$ cat config.mk
export PLATFORM = ihp-sg13g2
export DESIGN_NAME = serial_subtractor_flat
export DESIGN_NICKNAME = d
export VERILOG_FILES = /design/src/rtl/serial_subtractor_pkg.sv /design/src/rtl/serial_subtractor_if.sv /design/src/rtl/serial_subtractor_full_subtractor.sv /design/src/rtl/serial_subtractor.sv /design/src/flat_wrapper.sv
export SDC_FILE = /design/constraint.sdc
export NUM_CORES = 1
export LEC_CHECK = 0
export CAP_MARGIN = 20
export CORE_MARGIN = 20
export CORE_UTILIZATION = 59
export CTS_BUF_LIST = sg13g2_buf_8
export CTS_CLUSTER_DIAMETER = 120
export DETAILED_ROUTE_END_ITERATION = 7
export DONT_BUFFER_PORTS = 1
export MAX_ROUTING_LAYER = Metal4
export PLACE_DENSITY_LB_ADDON = 0.25
export SLEW_MARGIN = 5
export SYNTH_ARGS = -nofsm -noshare
export SYNTH_HDL_FRONTEND = slang
export SYNTH_HIERARCHICAL = 1
export SYNTH_SLANG_ARGS = --single-unit
$ cat constraint.sdc
create_clock -name clk -period 1.1 [get_ports clk]
set_input_delay 0.11 -clock clk [delete_from_list [all_inputs] [get_ports clk]]
set_output_delay 0.11 -clock clk [all_outputs]
set_load 0.005 [all_outputs]
$ cat src/rtl/serial_subtractor_pkg.sv
// Shared definitions for the serial arithmetic blocks: FSM encodings and counter sizing.
`timescale 1ns/1ps
package serial_subtractor_pkg;

  typedef enum logic [1:0] {
    IDLE  = 2'd0,
    SHIFT = 2'd1,
    DONE  = 2'd2
  } state_t;

  // Bit counter only needs to reach WIDTH-1.
  function automatic int cnt_width(input int width);
    return (width > 2) ? $clog2(width) : 1;
  endfunction

endpackage

$ cat src/rtl/serial_subtractor_if.sv
// Operand/result bundle for serial_subtractor; ovf exists only with SERIAL_SUB_OVERFLOW_EN.
`timescale 1ns/1ps
interface serial_subtractor_if #(parameter int WIDTH = 8);
  logic             start;
  logic [WIDTH-1:0] a;
  logic [WIDTH-1:0] b;
  logic             busy;
  logic             done;
  logic [WIDTH-1:0] diff;
  logic             borrow_out;
`ifdef SERIAL_SUB_OVERFLOW_EN
  logic             ovf;
`endif

  modport master (
    output start, a, b,
    input  busy, done, diff, borrow_out
`ifdef SERIAL_SUB_OVERFLOW_EN
    , ovf
`endif
  );

  modport slave (
    input  start, a, b,
    output busy, done, diff, borrow_out
`ifdef SERIAL_SUB_OVERFLOW_EN
    , ovf
`endif
  );
endinterface

$ cat src/rtl/serial_subtractor_full_subtractor.sv
// One-bit full subtractor built from two half subtractors and an OR of their borrows.
`timescale 1ns/1ps
module half_subtractor (
  output logic d,
  output logic bout,
  input  logic a,
  input  logic b
);
  assign d    = a ^ b;
  assign bout = ~a & b;
endmodule

module full_subtractor (
  output logic d,
  output logic bout,
  input  logic a,
  input  logic b,
  input  logic bin
);
  logic d1, b1, b2;

  half_subtractor u_hs0 (.d(d1), .bout(b1), .a(a),  .b(b));
  half_subtractor u_hs1 (.d(d),  .bout(b2), .a(d1), .b(bin));

  assign bout = b1 | b2;
endmodule

$ cat src/rtl/serial_subtractor.sv
// Bit-serial WIDTH-bit subtractor, LSB first, one full-subtractor cell and a registered borrow.
// Optional signed overflow flag when SERIAL_SUB_OVERFLOW_EN is defined.
`timescale 1ns/1ps
module serial_subtractor
  import serial_subtractor_pkg::*;
#(
  parameter int WIDTH = 8
) (
  input logic                clk,
  input logic                rst,
  serial_subtractor_if.slave bus
);
  // state | meaning
  // IDLE  | waiting for start
  // SHIFT | one bit per clock, busy=1
  // DONE  | single cycle, done=1, diff/borrow_out fresh; start accepted here too

  localparam int CW = cnt_width(WIDTH);

  state_t           state, state_nxt;
  logic [WIDTH-1:0] ra, rb, diff_q, res_nxt;
  logic [WIDTH-2:0] res;
  logic [CW-1:0]    count;
  logic             borrow, borrow_out_q;
  logic             d_bit, b_bit, last, load, busy_c, done_c;

  full_subtractor u_fsub (.d(d_bit), .bout(b_bit), .a(ra[0]), .b(rb[0]), .bin(borrow));

  // res holds the WIDTH-1 bits already produced; the current bit completes the result.
  assign res_nxt = {d_bit, res};
  assign last    = (count == CW'(WIDTH - 1));
  assign load    = bus.start && (state != SHIFT);

  always_comb begin
    state_nxt = state;
    busy_c    = 1'b0;
    done_c    = 1'b0;
    case (state)
      IDLE:  if (bus.start) state_nxt = SHIFT;
      SHIFT: begin
        busy_c = 1'b1;
        if (last) state_nxt = DONE;
      end
      DONE: begin
        done_c    = 1'b1;
        state_nxt = bus.start ? SHIFT : IDLE;
      end
      default: state_nxt = IDLE;
    endcase
  end

  always_ff @(posedge clk) begin
    if (rst) begin
      state        <= IDLE;
      ra           <= '0;
      rb           <= '0;
      res          <= '0;
      borrow       <= 1'b0;
      count        <= '0;
      diff_q       <= '0;
      borrow_out_q <= 1'b0;
    end else begin
      state <= state_nxt;
      if (load) begin
        ra     <= bus.a;
        rb     <= bus.b;
        borrow <= 1'b0;
        count  <= '0;
      end else if (state == SHIFT) begin
        ra     <= ra >> 1;
        rb     <= rb >> 1;
        res    <= res_nxt[WIDTH-1:1];
        borrow <= b_bit;
        count  <= count + CW'(1);
        if (last) begin
          diff_q       <= res_nxt;
          borrow_out_q <= b_bit;
        end
      end
    end
  end

  assign bus.busy       = busy_c;
  assign bus.done       = done_c;
  assign bus.diff       = diff_q;
  assign bus.borrow_out = borrow_out_q;

`ifdef SERIAL_SUB_OVERFLOW_EN
  logic sign_a, sign_b, ovf_q;

  // Final diff MSB is the current bit on the last SHIFT edge.
  always_ff @(posedge clk) begin
    if (rst) begin
      sign_a <= 1'b0;
      sign_b <= 1'b0;
      ovf_q  <= 1'b0;
    end else if (load) begin
      sign_a <= bus.a[WIDTH-1];
      sign_b <= bus.b[WIDTH-1];
    end else if (state == SHIFT && last) begin
      ovf_q <= (sign_a != sign_b) && (d_bit != sign_a);
    end
  end

  assign bus.ovf = ovf_q;
`endif
endmodule

$ cat src/flat_wrapper.sv
// flat-port wrapper written by rule: the top's interface ports become plain ports
module serial_subtractor_flat import serial_subtractor_pkg::*;
#(
  parameter int WIDTH = 8
)
  (clk, rst, bus_start, bus_a, bus_b, bus_busy, bus_done, bus_diff, bus_borrow_out);
  serial_subtractor_if #(.WIDTH(WIDTH)) bus_i ();
  input logic clk;
  input logic rst;
  input wire logic [$bits(bus_i.start)-1:0] bus_start;
  input wire logic [$bits(bus_i.a)-1:0] bus_a;
  input wire logic [$bits(bus_i.b)-1:0] bus_b;
  output wire logic [$bits(bus_i.busy)-1:0] bus_busy;
  output wire logic [$bits(bus_i.done)-1:0] bus_done;
  output wire logic [$bits(bus_i.diff)-1:0] bus_diff;
  output wire logic [$bits(bus_i.borrow_out)-1:0] bus_borrow_out;
  assign bus_i.start = bus_start;
  assign bus_i.a = bus_a;
  assign bus_i.b = bus_b;
  assign bus_busy = bus_i.busy;
  assign bus_done = bus_i.done;
  assign bus_diff = bus_i.diff;
  assign bus_borrow_out = bus_i.borrow_out;
  serial_subtractor #(.WIDTH(WIDTH)) u_core (.clk(clk), .rst(rst), .bus(bus_i));
endmodule
======== After elaboration in Yosys (flattened, before gate mapping) ========
Index checks and enable logic that the tools add are counted.
Widths: inputs -> output; s select.
storage, ports and cells
  register bits ........................... 38
  output and inout port bits .............. 11
  word-level logic and storage cells ...... 40
cells by class
  add/sub/neg operators ................... 1
  eq/ne operators ......................... 6
  multiplexer cells ....................... 10
  bitwise operators ....................... 8
  reduce and logical (&&, ||, !) cells .... 7
operators with widths
  operator             number
  $mux 8               4
  $pmux 2 s3           1
  $mux 2               2
  $ne 2x1->1 const B   2
  $reduce_and 2->1     2
  $add 3x1->3 const B  1
  $eq 3x3->1 const B   1
  $mux 1               3
  $not 1->1            3
  $reduce_and 3->1     1
  $and 1x1->1          2
  $eq 2x1->1 const B   1
  $eq 2x2->1 const B   1
  $logic_not 2->1      1
  $ne 2x2->1 const B   1
  $reduce_bool 2->1    1
  $reduce_or 2->1      1
  $xor 1x1->1          2
  $logic_and 1x1->1    1
  $or 1x1->1           1

======== Depth between registers and ports, before layout ========
Gate-level depths: netlist of run 1.
  depth in word-level cells ............... 4
  gate-level depth with buffers ........... 7

======== Hierarchy ========
The synthesis of run 1 kept the hierarchy.
by module, submodules not included
  module             instances  cells an instance  area each (µm²)
  serial_subtractor  1          188                3342.1
  half_subtractor    2          2                  23.6
  full_subtractor    1          1                  9.1

======== Least setup slack after synthesis of run 1 ========
Ideal clock, no wire load.
  path type ............................... register to register
  from .................................... register u_core.state[1]
  to ...................................... register u_core.diff_q[1] (netlist: u_core/bus.diff[1])
  library setup time ...................... 0.127 ns
  data arrival time ....................... 0.723 ns
  required time ........................... 0.973 ns
  slack ................................... 0.250 ns
  cell stages (with the launch flop) ...... 8
  clock period less this slack ............ 0.850 ns
  path through ............................ dfrbpq_1 > nand2b_1 > buf_4 > inv_4 > and4_1 > buf_8 > nand2_2 > a21oi_2
between the ends
  word-level cells in the longest chain between the ends .. 4
  elaborated cells between the ends (all ways) .. 5
  those cells by class .................... 2 x eq/ne; 1 x bitwise; 2 x reduce/logical
ends and longest elaborated chain
  item                                   RTL line                 RTL
  start, declared                        serial_subtractor.sv:20  state_t state, state_nxt;
  start signal, assigned                 serial_subtractor.sv:63  state <= state_nxt;
  $ne 2x1->1                             serial_subtractor.sv:32  assign load = bus.start && (state != SHIFT);
  $logic_and 1x1->1                      serial_subtractor.sv:32
  $not 1->1 (no source line)             --
  $reduce_and 3->1 (no source line) (*)  --
  end signal, assigned                   serial_subtractor.sv:76  diff_q <= res_nxt;
  end, declared                          serial_subtractor.sv:21  logic [WIDTH-1:0] ra, rb, diff_q, res_nxt;
Mark *: on every way between the ends. The rest lies on a longest branch, timed or not.
A chain may end at the register's enable or synchronous reset.

======== Worst setup path in the final report of run 1 ========
  from .................................... register u_core.state[1]
  to ...................................... register u_core.diff_q[6] (netlist: u_core/bus.diff[6])
Same word-level chain as after synthesis.

==> results of run 1 <==
==> layout by cell type, fill, tap and decap left out <==
master and count:
a21oi_1 14, a21oi_2 9, a22oi_1 1, and4_1 1
buf_1 7, buf_2 2, buf_8 9, dfrbpq_1 38
dlygate4sd3_1 6, inv_1 4, inv_4 1, mux2_1 14
nand2_1 24, nand2_2 9, nand2b_2 1, nand3_1 1
nand3b_1 2, nand4_1 2, nor2_1 33, nor2b_1 5
nor3_1 16, o21ai_1 2, or2_1 1, tiehi 38
xor2_1 2
==> power by group <==
group,switching (mW),internal (mW)
Combinational,0.109,0.0855
Sequential,0.0266,1.95
Clock,0.356,0.605
==> flip-flops by register name, indices dropped and copies added (netlist names) <==
register,count
u_core/bus.borrow_out,1
u_core/res,7
u_core/borrow,1
u_core/state,2
u_core/count,3
u_core/bus.diff,8
u_core/ra,8
u_core/rb,8
==> final cells by class <==
cell class                 instances  area (sq um)
sequential                        38          1860
fill                             233          1500
multi-input combinational        137          1370
tie                               38           276
clock buffer                       9           212
timing repair buffer              15           167
inverter                           3          21.8
clock inverter                     2          10.9
==> path summary, 6_finish.rpt <==
kind,slack (ns),end
max,0.1,u_core/bus.diff[6]
min,0.06,u_core/ra[7]
max reg2reg,0.1,u_core/bus.diff[6]
min reg2reg,0.30,u_core/bus.diff[0]
==> repair_timing <==
| item | CTS | global route |
|---|---|---|
| hold buffers | 0 | 6 |
| endpoints found under the setup margin | 0 | 17 |
| endpoints found under the hold margin | 0 | 2 |
| gates resized for setup | 0 | 2 |
==> metrics by stage <==
stage               hold slack, ns  util [%]  worst slack, ns  cell area [sq um]
global placement             0.180      66.3            0.110               3590
detailed placement           0.181      66.3           0.0702               3590
global route                0.0652      72.3           0.0219               3920
floorplan                    0.237         -            0.250               3670
finish                      0.0624      72.3           0.0955               3920
CTS                        0.00393      70.4           0.0535               3810
==> worst max-delay path: cells and delay by family, from the launching register on <==
kind	cells	cell delay (ns)
AO/OA/AOI/OAI	1	0.06
buffers and inverters	2	0.22
flip-flops	1	0.18
AND/OR/NAND/NOR	3	0.41
==> kinds of logic (layout without fill, tap and decap cells) <==
family          after synthesis  count (layout)  share of synthesized area [%]
mux                          14              14                           7.47
xor+xnor                      2               2                          0.854
flops                        38              38                           54.8
other cells                   1              38                          0.214
compound gates               26              26                           8.43
buf+inv                      17              29                           4.97
simple gates                 95              95                           23.3
==> routing by layer <==
layer	part of all wire (%)	vias up	global-route usage (%)	routed length, um
Metal4	0.56	0	0	31
Metal2	57	589	14.4	3120
Metal5	0	-	-	0
Metal3	43	10	8.71	2340
Metal1	-	730	-	-
==> flow_metrics.tcl, run 1 <==
set metrics [dict create \
    syn_avg_cell_area_sq_um 17.6 \
    instances_no_fill 242 \
    arrival_ns 1.04 \
    r2r-start "u_core/state[1]" \
    worst_path_largest_cell_delay_ns 0.18 \
    num_vias 1329 \
    grt_max_degree 39 \
    grt_setup_unrepaired "no" \
    netlist_area_sq_um 3400 \
    hold_path_class "input pin to flop" \
    drv_cap 0 \
    post-synth-top-area-cell "dfrbpq_1" \
    die_w_um 116 \
    synth_cell_types 25 \
    grt_use_total_pct 7.79 \
    area_growth_pct 15.2 \
    rows 19 \
    max_freq_mhz 995 \
    clock_latency_ns 0.17 \
    cts_sinks 38 \
    violations "fanout limit" \
    hold_path.startpoint "bus_start" \
    startpoint "u_core/state[1]" \
    post-route-min-period_ns 1.00 \
    drtPass1Iterations 4 \
    synth.area.top_cells "dfrbpq_1 55%, mux2_1 7.5%, nor2_1 7.0%" \
    power_density_nw_per_um2 799 \
    startpoint_type "flop" \
    relSlewSlack_pct 88.0 \
    synthFlopType "dfrbpq_1" \
    diodes 0 \
    drtAntennaViolNets 0 \
    hpwl_mm 3.90 \
    drv_fanout 2 \
    finalPower_mw 3.13 \
    cts_tree "done" \
    fin_nets 261 \
    core_area_sq_um 5410 \
    htreeDepth 3 \
    worstPathCellList "nand2b_2 > inv_4 > and4_1 > buf_2 > nand2_2 > a21oi_2" \
    cts_buffer_depth 2 \
    grt_overflow 0 \
    die_area_sq_um 13400 \
    slowest_stage "dfrbpq_1" \
    globalplace.congestion 0.626 \
    first_iter_violations 98 \
    path_max_fanout 8 \
    seq_area_frac_synth_pct 54.8 \
    grt_pass1_wl_mm 8.29 \
    synthTopCellsByCount "38 x dfrbpq_1, 33 x nor2_1, 24 x nand2_1" \
    synth-seq-cells 38 \
    yosysWarnings 7 \
    antenna_found_initial 0 \
    cts_setup_buffers 0 \
    tap_cells 0 \
    critPathCaptureType "flop" \
    p_leak_nw 118 \
    slew_violations 0 \
    place_inst 225 \
    avgViaCountPerCell 5.49 \
    synth_cells 193 \
    drcViolationCount 0 \
    status "finished with violations" \
    die_h_um 116 \
    critical_path_class "flop to flop" \
    tns_ns 0 \
    wire_per_inst_um 22.7 \
    reg2reg_depth 6 \
    skew_ns 0.00179 \
    cts-root-buf "buf_8" \
    finalSetupViolCount 0 \
    wl_mm 5.49 \
    port_buffers 0 \
    synth_top_area_share_pct 54.8 \
    min_path_cells 2 \
    design.portCount 30 \
    path_clk_slew_ns 0.03 \
    report.final.hold_viol_count 0 \
    ir_worst_vdd_mv 6.65 \
    yosysMostFrequentCell "dfrbpq_1" \
    worstMarginPinSlew_ns 0.301 \
    post-route-period-util_pct 91.3 \
    layout-drive-gt1-share_pct 12.8 \
    numCtsBuffers 9 \
    grt_pass1_vias 1281 \
    required_ns 1.14 \
    start_util_pct 62.8 \
]
Note: power is estimated with default switching activity, not from simulation.
==> inputs of run 2 (changes only) <==
--- a/config.mk
+++ b/config.mk
@@ -5,15 +5,18 @@
 export SDC_FILE = /design/constraint.sdc
 export NUM_CORES = 1
 export LEC_CHECK = 0
+export ABC_AREA = 1
 export CAP_MARGIN = 20
+export CORE_ASPECT_RATIO = 1.75
 export CORE_MARGIN = 20
-export CORE_UTILIZATION = 59
+export CORE_UTILIZATION = 40
 export CTS_BUF_LIST = sg13g2_buf_8
 export CTS_CLUSTER_DIAMETER = 120
 export DETAILED_ROUTE_END_ITERATION = 7
 export DONT_BUFFER_PORTS = 1
 export MAX_ROUTING_LAYER = Metal4
 export PLACE_DENSITY_LB_ADDON = 0.25
+export RECOVER_POWER = 50
 export SLEW_MARGIN = 5
 export SYNTH_ARGS = -nofsm -noshare
 export SYNTH_HDL_FRONTEND = slang
==> run 2 against run 1 <==
Against the previous run: the run now ends clean; via count grew 14%; routed wire length grew 6.8%; sequential share of layout area shrank 1.5 points; cell area grew 3.3%; sequential cell count is the same; global-route usage shrank 0.89 points; power grew 0.22%; die area grew 37%; fmax grew 6.4%; worst hold slack lost 0.0057 ns; sequential power is essentially flat; critical path type unchanged.
==> flow_metrics.tcl, run 2 <==
set metrics [dict create \
    grt_overflow 0 \
    critPathTopFamily "buffers and inverters" \
    post-place-ws_ns 0.155 \
    finalSetupViolCount 0 \
    slowest_stage "dfrbpq_1" \
    power_density_nw_per_um2 775 \
    netlist_area_sq_um 3570 \
    path_max_fanout 8 \
    hold_path_class "input pin to flop" \
    setup_ws_ns 0.156 \
    worstPathCellList "nand2_1 > buf_2 > buf_1 > o21ai_1 > a21oi_1" \
    slew_violations 0 \
    synth_cells 236 \
    arrival_ns 0.99 \
    clock_latency_ns 0.17 \
    syn_avg_cell_area_sq_um 15.1 \
    port_buffers 0 \
    num_vias 1511 \
    cp_num_cells 5 \
    cts_resized 0 \
    post-route-period-util_pct 85.8 \
    drv_fanout 0 \
    layout-drive-gt1-share_pct 8.97 \
    cts_buffer_depth 2 \
    avgViaCountPerCell 5.21 \
    final_cell_mix "53 x nand2_1, 38 x dfrbpq_1, 38 x tiehi, 37 x nand3_1, 32 x nor2b_1" \
    grt_use_total_pct 6.91 \
    cts_sinks 38 \
    design.portCount 30 \
    cts-root-buf "buf_8" \
    drtAntennaViolNets 0 \
    worstMarginPinSlew_ns 0.165 \
    grt_pass1_vias 1557 \
    report.final.hold_viol_count 0 \
    drtPass1Iterations 4 \
    numCtsBuffers 9 \
    cts_setup_buffers 0 \
    critical_path_class "flop to flop" \
    crit_buf_inv 2 \
    die_area_sq_um 18400 \
    synth_cell_types 21 \
    worst_path_largest_cell_delay_ns 0.21 \
    post_dp_cell_area_sq_um 3820 \
    path_clk_slew_ns 0.03 \
    holdWs_ns 0.0568 \
    synthFlopType "dfrbpq_1" \
    skew_ns 0.00183 \
    tns_ns 0 \
    synth-simple-area-share_pct 33.8 \
    relSlewSlack_pct 93.4 \
    synth_top_area_share_pct 52.2 \
    grt_pass1_wl_mm 9.63 \
    grt_max_degree 18 \
    ir_worst_vdd_mv 7.55 \
    status "finished, final reports clean" \
    post-synth-top-area-cell "dfrbpq_1" \
    drcViolationCount 0 \
    critPathCaptureType "flop" \
    synthXorXnorAreaFrac_pct 0.814 \
    synth_compound_area_share_pct 5.49 \
    core_area_sq_um 8590 \
    synthMuxAreaShare_pct 0 \
    tap_cells 0 \
    die_h_um 165 \
    diodes 0 \
    wire_per_inst_um 20.2 \
    startpoint_type "flop" \
    synth-seq-cells 38 \
    finalPower_mw 3.14 \
    synthTopCellsByCount "51 x nand2_1, 38 x dfrbpq_1, 37 x nand3_1" \
    min_path_cells 2 \
    seq_area_frac_synth_pct 52.2 \
    htreeDepth 3 \
    grt_setup_unrepaired "no" \
    drv_cap 0 \
    synth.area.top_cells "dfrbpq_1 52%, nand2_1 10%, nand3_1 9.4%" \
    first_iter_violations 67 \
    yosysWarnings 7 \
    post-route-min-period_ns 0.944 \
    hpwl_mm 4.51 \
    cts_tree "done" \
    antenna_found_initial 0 \
    rows 32 \
    max_freq_mhz 1060 \
    die_w_um 111 \
    start_util_pct 41.5 \
    reg2reg_depth 5 \
    yosysMostFrequentCell "nand2_1" \
    mostFrequentLayoutCell "nand2_1" \
    fillers 535 \
    area_growth_pct 13.4 \
    fin_nets 309 \
    synth_comb_area_leader "simple AND/OR/NAND/NOR gates" \
    required_ns 1.15 \
    p_leak_nw 297 \
    wl_mm 5.87 \
    globalplace.congestion 0.597 \
    final_area_sq_um 4050 \
]
-- run 2: cell families (layout without fill, tap and decap cells) --
family / Yosys count / after routing
AOI/OAI and AO/OA: 21 / 21
xor gates and xnor gates: 2 / 2
buffers and inverters: 31 / 48
DFF: 38 / 38
other: 1 / 38
and+or+nand+nor: 143 / 143
-- run 2: repair_timing --
action | 4_1_cts | 5_1_grt
endpoints found under the hold margin | 5 | 0
hold buffers | 1 | 0
endpoints found under the setup margin | 0 | 0
-- run 2: power breakdown --
group          switching, mW  internal (mW)  total [mW]
combinational          0.116         0.0749       0.190
clock                  0.365          0.605       0.970
sequential            0.0266           1.95        1.98
-- run 2: stage by stage --
stage | instances | util [%]
finish | 290 | 47.1
global placement | 278 | 44.4
floorplan | 273 | -
CTS | 290 | 47.2
detailed placement | 278 | 44.4
global route | 290 | 47.1
-- run 2: metal layers --
layer | up-vias | routed length (um) | part of all wire, % | GRT usage, %
Metal1 | 847 | - | - | -
Metal2 | 659 | 3560 | 61 | 14.4
Metal3 | 5 | 2290 | 39 | 6.49
Metal4 | 0 | 17 | 0.29 | 0
Metal5 | - | 0 | 0 | -
-- run 2: cell type report --
cell class / instances / area [sq um] / share of cell area [%]
Tie cell: 38 / 276 / 6.82
Clock buffer: 9 / 212 / 5.25
Sequential cell: 38 / 1860 / 46.0
Inverter: 18 / 109 / 2.69
Timing Repair Buffer: 19 / 152 / 3.77
Multi-Input combinational cell: 166 / 1420 / 35.2
Clock inverter: 2 / 10.9 / 0.269
-- run 2: final timing paths --
check | endpoint | slack, ns | startpoint
min | u_core/rb[7] | 0.06 | bus_b[7]
max | u_core/res[0] | 0.16 | u_core/state[0]
max reg2reg | u_core/res[0] | 0.16 | u_core/state[0]
min reg2reg | u_core/res[0] | 0.29 | u_core/res[0]
==> inputs of run 3 (changes only) <==
--- a/config.mk
+++ b/config.mk
@@ -5,7 +5,6 @@
 export SDC_FILE = /design/constraint.sdc
 export NUM_CORES = 1
 export LEC_CHECK = 0
-export ABC_AREA = 1
 export CAP_MARGIN = 20
 export CORE_ASPECT_RATIO = 1.75
 export CORE_MARGIN = 20
==> run 3 against run 2 <==
Against the previous run: via count is 15% lower; global-route usage is 0.47 points lower; critical path type unchanged; clock power fell by 0.5%; routed wire length decreased by 9.6%; highest routed layer unchanged; sequential cell count is the same; worst setup slack worse by 0.032 ns; clock skew barely moved; cell count fell by 17%; non-clock buffer count decreased by 6; sequential share of layout area up 2.3 points; the flow now finishes with violations (hold timing); combinational power is 11% lower; count of clock-buffer cells in the layout is the same.
==> flow_metrics.tcl, run 3 (synthesized netlist as in run 1, its figures left out) <==
set metrics [dict create \
    status "finished with violations" \
    violations "hold timing" \
    dr_wl_metal3_mm 2.04 \
    grt_use_total_pct 6.44 \
    worstMarginPinSlew_ns 0.203 \
    post-route-min-period_ns 0.976 \
    core_area_sq_um 8100 \
    die_area_sq_um 17800 \
    grt_setup_unrepaired "no" \
    instances_no_fill 240 \
    drv_fanout 0 \
    p_leak_nw 277 \
    tns_ns 0 \
    p_sw_share_pct 15.3 \
    die_h_um 162 \
    numCtsBuffers 9 \
    hpwl_mm 3.87 \
    antenna_found_initial 0 \
    hold_path_class "input pin to flop" \
    area_growth_pct 13.5 \
    netSwitchingPower_uw 476 \
    critPathCaptureType "flop" \
    skew_ns 0.00224 \
    grt_max_degree 39 \
    drtPass1Iterations 3 \
    rows 31 \
    holdWs_ns -0.00357 \
    grt_pass1_vias 1318 \
    place_inst 228 \
    p_int_mw 2.63 \
    max_freq_mhz 1020 \
    tap_cells 0 \
    avgViaCountPerCell 5.35 \
    report.final.hold_viol_count 1 \
    cts_setup_buffers 0 \
    finalSetupViolCount 0 \
    fillers 497 \
    port_buffers 0 \
    drv_cap 0 \
    grt_overflow 0 \
    metal2_length_mm 3.26 \
    layout-drive-gt1-share_pct 12.9 \
    clockPowerShare_pct 31.1 \
    cts_tree "done" \
    start_util_pct 42.0 \
    relSlewSlack_pct 91.9 \
    die_w_um 110 \
    slowest_stage "dfrbpq_1" \
    htreeDepth 3 \
    path_common_cell "buf_1" \
    arrival_ns 1.02 \
    first_iter_violations 97 \
    final_cell_mix "38 x dfrbpq_1, 38 x tiehi, 33 x nor2_1, 24 x nand2_1, 16 x nor3_1" \
    worst_path_largest_cell_delay_ns 0.19 \
    wire_per_inst_um 22.1 \
    comb_power_share_pct 5.5 \
    globalplace.congestion 0.599 \
    cts_buffer_depth 2 \
    startpoint_type "flop" \
    post-route-period-util_pct 88.7 \
    drtAntennaViolNets 0 \
    wl_metal4_um 6 \
    path_clk_slew_ns 0.03 \
    critical_path_class "flop to flop" \
    power_density_nw_per_um2 805 \
    ir_worst_vdd_mv 13.8 \
    diodes 0 \
    cts-root-buf "buf_8" \
    required_ns 1.15 \
    cts_sinks 38 \
    path_max_fanout 8 \
    clock_latency_ns 0.17 \
    wl_mm 5.30 \
    worstPathCellList "nand2b_1 > buf_1 > buf_1 > nor2_1 > o21ai_1 > a21oi_1" \
    num_vias 1284 \
    design.portCount 30 \
    grt_pass1_wl_mm 8.53 \
    pwr-share-seq_pct 63.5 \
    drcViolationCount 0 \
    fin_nets 259 \
    slew_violations 0 \
]
[run 3: worst paths after layout]
path | startpoint | endpoint | slack [ns] | cells after the start
max | u_core/state[0] | u_core/count[1] | 0.12 | 6
min | rst | u_core/res[6] | -0.004 | 1
max reg2reg | u_core/state[0] | u_core/count[1] | 0.12 | 6
min reg2reg | u_core/res[1] | u_core/bus.diff[1] | 0.30 | 2
[run 3: timing repair]
item,CTS,global route
hold endpoints to repair,0,1
endpoints found under the setup margin,0,1
hold buffers,0,1
gates resized for setup,0,1
[run 3: final cells by class]
class / count / area, sq um / area share, %
Clock buffer: 9 / 212 / 5.50
Clock inverter: 2 / 10.9 / 0.282
Inverter: 3 / 21.8 / 0.564
Multi-Input combinational cell: 137 / 1360 / 35.3
Sequential cell: 38 / 1860 / 48.3
Tie cell: 38 / 276 / 7.15
Timing Repair Buffer: 13 / 114 / 2.96
[run 3: power groups by stage]
stage | clock network, mW | registers [mW] | logic (mW)
2_1_floorplan | 0 | 1.98 | 0.163
3_3_place_gp | 0 | 1.99 | 0.164
3_5_place_dp | 0 | 1.99 | 0.165
4_1_cts | 0.988 | 1.97 | 0.166
5_1_grt | 1.05 | 1.98 | 0.192
6_report | 0.965 | 1.97 | 0.170
[run 3: metrics by stage]
step | hold slack [ns] | cell area [sq um] | worst slack (ns) | power, mW | util, %
finish | -0.00357 | 3860 | 0.124 | 3.11 | 47.6
global route | 0.00171 | 3860 | 0.00631 | 3.22 | 47.6
CTS | 0.0000610 | 3840 | 0.0796 | 3.13 | 47.4
detailed placement | 0.186 | 3620 | 0.101 | 2.15 | 44.6
global placement | 0.189 | 3620 | 0.130 | 2.15 | 44.6
floorplan | 0.237 | 3670 | 0.250 | 2.14 | -
[run 3: layer usage]
layer   GRT usage [%]  up-vias  part of all wire, %
Metal1              -      724                    -
Metal2           13.7      558                   61
Metal3           5.79        2                   38
Metal4              0        0                 0.11
Metal5              -        -                    0
[run 3: worst max-delay path, delay by kind of cell (launching register included)]
| family | cells | cell delay, ns |
|---|---|---|
| AOI/OAI and AO/OA | 2 | 0.16 |
| buffers and inverters | 2 | 0.27 |
| DFF | 1 | 0.19 |
| and+or+nand+nor | 2 | 0.23 |
